`config.mk`:
```
export PLATFORM = ihp-sg13g2
export DESIGN_NAME = program_counter_unit
export DESIGN_NICKNAME = d
export VERILOG_FILES = /design/src/rtl/mos6502_pkg.sv /design/src/rtl/pc_byte_adder.sv /design/src/rtl/program_counter_unit.sv
export SDC_FILE = /design/constraint.sdc
export NUM_CORES = 1
export LEC_CHECK = 0
export ABC_AREA = 1
export BUFFER_PORTS_ARGS = -buffer_cell sg13g2_buf_2
export CORE_MARGIN = 20
export CORE_UTILIZATION = 30
export DETAILED_ROUTE_END_ITERATION = 16
export MAX_ROUTING_LAYER = Metal4
export PLACE_DENSITY = 0.47
export SYNTH_ARGS = -nofsm -noshare
export SYNTH_HDL_FRONTEND = slang
export SYNTH_SLANG_ARGS = --single-unit
```
`constraint.sdc`:
```
create_clock -name phi2 -period 2.7 [get_ports phi2]
set_input_delay 0.135 -clock phi2 [delete_from_list [all_inputs] [get_ports phi2]]
set_output_delay 0.135 -clock phi2 [all_outputs]
set_load 0.03 [all_outputs]
```
`src/rtl/mos6502_pkg.sv`:
```
// Shared definitions for the MOS 6502 core datapath blocks.
package mos6502_pkg;

  typedef enum logic {
    RUN   = 1'b0,
    FIXUP = 1'b1
  } pc_state_t;

  localparam int DEFAULT_BYTE_W = 8;

endpackage

```
`src/rtl/pc_byte_adder.sv`:
```
// One PC byte adder with carry in and carry out; reused for low-byte inc/branch and high-byte inc/fix-up.
module pc_byte_adder #(
  parameter int W = 8
) (
  input  logic [W-1:0] a,
  input  logic [W-1:0] b,
  input  logic         cin,
  output logic [W-1:0] sum,
  output logic         cout
);

  assign {cout, sum} = {1'b0, a} + {1'b0, b} + {{W{1'b0}}, cin};

endmodule

```
`src/rtl/program_counter_unit.sv`:
```
// 6502 program counter: increment with carry, byte loads, relative branch with a
// page-cross fix-up cycle, and registered enable-gated bus outputs.
module program_counter_unit
  import mos6502_pkg::*;
#(
  parameter int                  BYTE_W   = DEFAULT_BYTE_W,
  parameter logic [2*BYTE_W-1:0] RESET_PC = '0
) (
  input  logic                  phi2,
  input  logic                  rst,
  input  logic                  inc_en,
  input  logic                  load_lo_en,
  input  logic                  load_hi_en,
  input  logic [BYTE_W-1:0]     adl_in,
  input  logic [BYTE_W-1:0]     adh_in,
  input  logic                  branch_en,
  input  logic [BYTE_W-1:0]     offset_in,
  input  logic                  adl_out_en,
  input  logic                  adh_out_en,
  input  logic                  db_lo_en,
  input  logic                  db_hi_en,
  output logic [BYTE_W-1:0]     adl_out,
  output logic [BYTE_W-1:0]     adh_out,
  output logic [BYTE_W-1:0]     db_out,
  output logic [2*BYTE_W-1:0]   pc_out,
  output logic                  busy,
  output logic                  page_cross
);

  pc_state_t          state;
  logic               dir;
  logic [BYTE_W-1:0]  pc_lo, pc_hi;

  logic               load_cmd;
  logic               fixup;
  logic signed [BYTE_W-1:0] offset_s;
  logic [BYTE_W-1:0]  lo_b, lo_sum, hi_b, hi_sum;
  logic               lo_cin, lo_cout, hi_cin, hi_cout;
  logic               crossed;

  assign load_cmd = load_lo_en | load_hi_en;
  assign fixup    = (state == FIXUP);
  assign offset_s = offset_in;
  assign pc_out   = {pc_hi, pc_lo};

  // Low adder adds the offset for a branch, otherwise +1; high adder takes the
  // low carry for increments, or +1 / -1 (add all-ones) during fix-up.
  always_comb begin
    lo_b   = '0;
    lo_cin = 1'b1;
    if (branch_en && !load_cmd) begin
      lo_b   = offset_in;
      lo_cin = 1'b0;
    end
    hi_b   = (fixup && dir) ? '1 : '0;
    hi_cin = fixup ? ~dir : lo_cout;
  end

  pc_byte_adder #(.W(BYTE_W)) u_lo_add (
    .a    (pc_lo),
    .b    (lo_b),
    .cin  (lo_cin),
    .sum  (lo_sum),
    .cout (lo_cout)
  );

  pc_byte_adder #(.W(BYTE_W)) u_hi_add (
    .a    (pc_hi),
    .b    (hi_b),
    .cin  (hi_cin),
    .sum  (hi_sum),
    .cout (hi_cout)
  );

  // Forward branch crosses on carry out; backward branch crosses on no carry.
  assign crossed = (offset_s < 0) ? ~lo_cout : lo_cout;

  always_ff @(posedge phi2) begin
    if (rst) begin
      pc_lo      <= RESET_PC[BYTE_W-1:0];
      pc_hi      <= RESET_PC[2*BYTE_W-1:BYTE_W];
      adl_out    <= '0;
      adh_out    <= '0;
      db_out     <= '0;
      busy       <= 1'b0;
      page_cross <= 1'b0;
      dir        <= 1'b0;
      state      <= RUN;
    end else begin
      if (adl_out_en) adl_out <= pc_lo;
      if (adh_out_en) adh_out <= pc_hi;
      if (db_hi_en)      db_out <= pc_hi;
      else if (db_lo_en) db_out <= pc_lo;

      busy       <= 1'b0;
      page_cross <= 1'b0;

      case (state)
        RUN: begin
          if (load_cmd) begin
            if (load_lo_en) pc_lo <= adl_in;
            if (load_hi_en) pc_hi <= adh_in;
          end else if (branch_en) begin
            pc_lo <= lo_sum;
            if (crossed) begin
              dir        <= offset_in[BYTE_W-1];
              busy       <= 1'b1;
              page_cross <= 1'b1;
              state      <= FIXUP;
            end
          end else if (inc_en) begin
            pc_lo <= lo_sum;
            pc_hi <= hi_sum;
          end
        end
        FIXUP: begin
          pc_hi <= hi_sum;
          state <= RUN;
        end
        default: state <= RUN;
      endcase
    end
  end

endmodule
```
* After elaboration in Yosys (flattened, before gate mapping)
Index checks and enable logic that the tools add are counted.
Storage, ports and cells: register bits 43, bits in latches 0, memory bits (writable) 0, bits in read-only memories 0, bits of input ports 34, output and inout bits 42, memories kept 0
Cells by class: add/subtract/negate cells 4, $mul 0, div/mod/pow operators 0, $lt $le $gt $ge 1, eq/ne operators 4, shifts and indexed selects 0, multiplexer cells 20, bitwise gates (word level) 5, reductions and logical operators 9
Operators by type and width (count):
- $mux 8 | 12
- $pmux 8 s2 | 1
- $add 8x8->9 | 1
- $add 9x1->9 | 1
- $ne 3x3->1 const B | 3
- $add 8x1->8 | 1
- $add 8x8->8 | 1
- $lt 8x1->1 const B | 1
- $mux 1 | 6
- $reduce_and 3->1 | 2
- $not 1->1 | 4
- $reduce_and 4->1 | 1
- $reduce_bool 3->1 | 1
- $logic_and 1x1->1 | 2
- $ne 2x2->1 const B | 1
- $pmux 1 s2 | 1
- $reduce_bool 2->1 | 1
- $reduce_or 2->1 | 1
- $logic_not 1->1 | 1
- $or 1x1->1 | 1

* Depth between registers and ports, before layout
depth after elaboration 12, depth in mapped cells 26, mapped depth without buffers 26

* By module
A second synthesis with hierarchy kept.
Unflattened totals: cell total of the unflattened synthesis 408, area total of the unflattened synthesis 5132.9 µm²
Modules (own cells, without submodules):
- program_counter_unit | times used 1, cells each 288, area an instance 3993.5 µm², sequential area each 2057.5 µm²
- pc_byte_adder | times used 2, cells each 60, area an instance 569.7 µm², sequential area each 0.0 µm²

* Worst setup path after synthesis
OpenSTA, ideal clock, no wires.
path type in2reg, start point input load_hi_en, end point register pc_hi[6], data arrival time 1827 ps, path slack 749 ps, stages 26, path buffers 0, path through nor2_2 > nand2_2 > nor2b_2 > nor2b_1 > o21ai_1 > nand2_1 > nand2_2 > nand2_2 > nand2_2 > nand2_2 > nand2_2 > nand2_1 > nand2_2 > nand2_2 > nand3_1 > nand2_2 > nand2_2 > nand3_1 > nand3_1 > nand2_2 > a21oi_2 > nand3_1 > nand2_1 > xnor2_1 > nand2_1 > a21oi_1
Between the ends: word-level cells in the longest chain between the ends 12
Ends and longest elaborated chain:
- from (decl) | RTL line program_counter_unit.sv:13 | input logic load_hi_en,
- $or 1x1->1 | RTL line program_counter_unit.sv:41 | assign load_cmd = load_lo_en | load_hi_en;
- $logic_not 1->1 | RTL line program_counter_unit.sv:51 | if (branch_en && !load_cmd) begin
- $logic_and 1x1->1 | RTL line program_counter_unit.sv:51
- $mux 8 | RTL line program_counter_unit.sv:51
- $add 8x8->9 | RTL line pc_byte_adder.sv:12 | assign {cout, sum} = {1'b0, a} + {1'b0, b} + {{W{1'b0}}, cin};
- $add 9x1->9 | RTL line pc_byte_adder.sv:12
- $mux 1 | RTL line program_counter_unit.sv:56 | hi_cin = fixup ? ~dir : lo_cout;
- $add 8x1->8 | RTL line pc_byte_adder.sv:12
- $mux 8 | RTL line program_counter_unit.sv:111 | end else if (inc_en) begin
- $mux 8 | RTL line program_counter_unit.sv:103 | end else if (branch_en) begin
- $mux 8 | RTL line program_counter_unit.sv:100 | if (load_cmd) begin
- $pmux 8 s2 | RTL line program_counter_unit.sv:98 | case (state)
- to (signal assigned) | RTL line program_counter_unit.sv:102 | if (load_hi_en) pc_hi <= adh_in;
- to (signal assigned) | RTL line program_counter_unit.sv:113 | pc_hi <= hi_sum;
- to (signal assigned) | RTL line program_counter_unit.sv:117 | pc_hi <= hi_sum;
- to (decl) | RTL line program_counter_unit.sv:32 | logic [BYTE_W-1:0] pc_lo, pc_hi;
Several ways; a longest one is shown, not always the timed one. The select of a mux whose other input is x is not followed. A chain may end at the register's enable or synchronous reset.

* Worst setup path after layout
start point register pc_lo[1], end point register pc_hi[7]
Between the ends: word-level cells in the longest chain between the ends 8
Ends and longest elaborated chain:
- from (decl) | RTL line program_counter_unit.sv:32
- from (signal assigned) | RTL line program_counter_unit.sv:80 | pc_lo <= RESET_PC[BYTE_W-1:0];
- from (signal assigned) | RTL line program_counter_unit.sv:101 | if (load_lo_en) pc_lo <= adl_in;
- from (signal assigned) | RTL line program_counter_unit.sv:104 | pc_lo <= lo_sum;
- $add 8x8->9 (*) | RTL line pc_byte_adder.sv:12
- $add 9x1->9 (*) | RTL line pc_byte_adder.sv:12
- $mux 1 (*) | RTL line program_counter_unit.sv:56
- $add 8x1->8 (*) | RTL line pc_byte_adder.sv:12
- $mux 8 | RTL line program_counter_unit.sv:111
- $mux 8 | RTL line program_counter_unit.sv:103
- $mux 8 | RTL line program_counter_unit.sv:100
- $pmux 8 s2 (*) | RTL line program_counter_unit.sv:98
Every way passes the cells marked *; elsewhere a longest branch is shown, timed or not. The select of a mux whose other input is x is not followed.

==> reports/results.md <==
| Metric | Reported | Unit |
|---|---|---|
| # clock sinks | 42 | - |
| Part of the cycle the worst path needs | 79.0 | % |
| Static leakage | 556 | nW |
| Internal | 1.10 | mW |
| DRT Pass-1 Iters | 4 | - |
| Routed WL | 10900 | um |
| Half-perimeter wire length after placement | 8910 | um |
| Metal4 wirelength from detailed routing | 96 | um |
| Final setup fails | 0 | - |
| Data arrival time of the critical path | 2.25 | ns |
| Layout Utilization | 39.7 | % |
| Largest area contributor in the synthesized netlist | sg13g2_dfrbpq_1 | - |
| Top-Level Pins | 76 | - |
| Core Area | 14300 | um2 |
| Master cell of the clock root buffer | sg13g2_buf_4 | - |
| Placed cells | 439 | - |
| Sw power | 0.324 | mW |
| Number of register bits inferred by synthesis | 42 | - |
| Via count normalized by instance count | 5.37 | - |
| Required time at the worst-slack endpoint | 2.81 | ns |
| Die height | 163 | um |
| Commonest cells after routing, fill and taps aside | sg13g2_buf_2 (75), sg13g2_inv_1 (48), sg13g2_o21ai_1 (47) | - |
| Max Root-Sink Buffers | 2 | - |
| Number of warnings reported in the yosys synthesis log | 1 | - |
| Clk pwr share | 19.8 | % |
| Vias post-DR | 2440 | - |
| Die boundary width | 163 | um |
| Register area share after synthesis | 45.4 | % |
| Number of design-rule violations left by the first detailed-router iteration | 107 | - |
| P&R area growth vs syn | 25.4 | % |
| Amount of wire on Metal3 after detailed routing | 5200 | um |
| Initial antenna violation count | 0 | - |
| Sequential share of power | 64.9 | % |
| Switching portion of total power | 22.7 | % |
| Insertion delay of the later-clocked pin in the worst-skew pair | 0.24 | ns |
| Tapcells | 0 | - |
| Overall track demand over capacity in global routing | 7.96 | % |
| Fraction of final layout cells with drive strength greater than 1 | 21.8 | % |
| Clock tree from TritonCTS | built | - |
| Pin slew with the least headroom to its limit | 0.492 | ns |
| Largest fanout on the critical path | 4 | - |
| Final setup skew | 0.00804 | ns |
| Via count of the first global-routing pass | 2573 | - |
| Synth top area share | 45.4 | % |
| Number of levels the H-tree was split into | 3 | - |
| Unique cell type count in the Yosys netlist | 24 | - |
| Filler cell count | 964 | - |
| Number of clock buffers inserted by TritonCTS | 9 | - |
| Total Die Area | 26600 | um2 |
| Post-layout net count | 484 | - |
| Number of remaining DRC errors | 0 | - |
| Wire length on Metal2 | 5650 | um |
| Grt total ovfl | 0 | - |
| Total count of max-transition violations in the final report | 0 | - |
| Result of the run | finished, final reports clean | - |
| Routed Antenna Nets | 0 | - |
| Initial core utilization | 31.6 | % |
| Category of the critical setup timing path | reg -> reg | - |
| Maximum VDD drop | 4.78 | mV |
| ANT cells | 0 | - |
| Fin cells | 454 | - |
| Kind of path behind the tightest hold check | in -> reg | - |
| Final critical delay including setup and external delays | 2.13 | ns |
| First-pass GRT wire length | 16800 | um |
| Max frequency | 469 | MHz |
| IO buf count | 75 | - |
| Post-synthesis average cell area | 14.1 | um2 |
| Number of maximum-capacitance violations | 0 | - |
| Capturing element type of the critical path | flop | - |
| Final-report hold violation count | 0 | - |
| Worst slew margin | 80.4 | % |
| Pins over their fanout limit | 0 | - |
| Number of gates resized after cts | 0 | - |
| Placer's final routability congestion estimate | 0.612 | - |
| Netlist area before placement | 4540 | um2 |
| Setup repair after global routing missed its margin | no | - |
| Most common library cell in the layout ignoring fill and taps | sg13g2_buf_2 | - |
| Maximum number of pins on one net before global-route repair | 9 | - |
| Post CTS Setup Buffer Count | 0 | - |
| Reg clk slew, reported paths | 0.05 | ns |
| Wire length per cell after detailed routing | 24.1 | um |
| Portion of total power attributed to combinational logic | 15.4 | % |
| Crit start category | flop | - |
| Total negative slack for setup checks | 0 | ns |
| Dominant cells by area after synthesis | sg13g2_dfrbpq_1 (45%), sg13g2_o21ai_1 (9.4%), sg13g2_a21oi_1 (9.0%) | - |
| Cell Pwr Density | 250 | nW/um2 |
| Floorplan row count | 31 | - |
| Total of hold buffers inserted after clock tree synthesis | 0 | - |
| Gate Count Post-Synth | 321 | - |
==> sequential cells by signal, indices dropped and copies added (netlist names) <==
| signal | flops |
|---|---|
| page_cross | 1 |
| adl_out | 8 |
| pc_lo | 8 |
| dir | 1 |
| adh_out | 8 |
| pc_hi | 8 |
| db_out | 8 |
==> metal layers <==
metal / up-vias / global-route usage, % / part of all wire (%)
Metal5: - / - / 0
Metal4: 0 / 0 / 0.88
Metal3: 20 / 9.71 / 47
Metal2: 1092 / 13.6 / 52
Metal1: 1328 / - / -
==> synthesized netlist by cell type <==
| cell | n |
|---|---|
| sg13g2_a21oi_1 | 45 |
| sg13g2_nor2b_1 | 7 |
| sg13g2_nor3_1 | 1 |
| sg13g2_nand3_1 | 16 |
| sg13g2_nand2_1 | 32 |
| sg13g2_nor2_2 | 1 |
| sg13g2_nand2b_1 | 3 |
| sg13g2_and2_1 | 1 |
| sg13g2_nand4_1 | 1 |
| sg13g2_nor2b_2 | 1 |
| sg13g2_xnor2_1 | 13 |
| sg13g2_a21o_1 | 10 |
| sg13g2_buf_2 | 1 |
| sg13g2_buf_1 | 15 |
| sg13g2_a21oi_2 | 1 |
| sg13g2_nand2_2 | 11 |
| sg13g2_a221oi_1 | 12 |
| sg13g2_nor2_1 | 15 |
| sg13g2_dfrbpq_1 | 42 |
| sg13g2_o21ai_1 | 47 |
| sg13g2_xor2_1 | 2 |
| sg13g2_inv_1 | 42 |
| sg13g2_inv_2 | 1 |
| sg13g2_tiehi | 1 |
==> area by class of cell <==
type / count / area, um2 / area share (%)
Clock buffer: 9 / 131 / 2.30
Clock inverter: 6 / 32.7 / 0.574
Inverter: 43 / 236 / 4.15
Multi-Input combinational cell: 219 / 2120 / 37.2
Sequential cell: 42 / 2060 / 36.2
Tie cell: 42 / 305 / 5.36
Timing Repair Buffer: 93 / 811 / 14.3
==> power groups by stage <==
stage                     logic [mW]  clock network [mW]  registers (mW)
after detailed placement       0.219                   0           0.936
after CTS                      0.220               0.295           0.925
after global routing           0.243               0.317           0.928
after global placement         0.220                   0           0.936
after floorplan                0.100                   0           0.963
final                          0.219               0.282           0.923
==> kinds of logic (layout without fill, tap and decap cells) <==
family / count (synthesis) / in the layout / share of synthesized area (%)
AOI/OAI and AO/OA: 115 / 115 / 25.4
and+or+nand+nor: 89 / 89 / 16.5
buffers and inverters: 59 / 151 / 7.80
DFF: 42 / 42 / 45.4
xor gates and xnor gates: 15 / 15 / 4.80
other: 1 / 42 / 0.160
==> stage by stage <==
step	area (um2)	hold WS (ns)	setup slack, ns	power [mW]
floorplan	4830	0.272	0.749	1.06
global placement	5530	0.289	0.492	1.16
detailed placement	5530	0.292	0.401	1.15
CTS	5690	0.0387	0.560	1.44
global route	5690	0.0433	0.255	1.49
finish	5690	0.0538	0.566	1.42
==> worst max-delay path: stages, from the launching register on <==
cell             delay, ns
sg13g2_dfrbpq_1       0.24
sg13g2_inv_1          0.09
sg13g2_nor2b_1        0.09
sg13g2_o21ai_1        0.14
sg13g2_nand2_1        0.10
sg13g2_nand2_2        0.05
sg13g2_nand2_2        0.05
sg13g2_nand2_2        0.05
sg13g2_nand2_2        0.05
sg13g2_nand2_2        0.04
sg13g2_nand2_1        0.07
sg13g2_nand2_2        0.05
sg13g2_nand2_2        0.05
sg13g2_nand3_1        0.05
sg13g2_nand2_2        0.07
sg13g2_nand2_2        0.05
sg13g2_nand3_1        0.15
sg13g2_nand3_1        0.10
sg13g2_nand4_1        0.13
sg13g2_nand2_1        0.08
sg13g2_nand3_1        0.10
sg13g2_nand3_1        0.06
sg13g2_nand3_1        0.09
sg13g2_a21oi_1        0.07
==> path summary, 6_finish.rpt <==
| kind | startpoint | end | slack (ns) | depth (start not counted) |
|---|---|---|---|---|
| min reg2reg | db_out[7]$_SDFFE_PP0P_ | db_out[7]$_SDFFE_PP0P_ | 0.30 | 2 |
| max reg2reg | pc_lo[1]$_SDFFE_PP0P_ | pc_hi[7]$_SDFFE_PP0P_ | 0.57 | 23 |
| max | pc_lo[1]$_SDFFE_PP0P_ | pc_hi[7]$_SDFFE_PP0P_ | 0.57 | 23 |
| min | adh_out_en | adh_out[3]$_SDFFE_PP0P_ | 0.05 | 2 |
(Power assumes the default switching activity.)
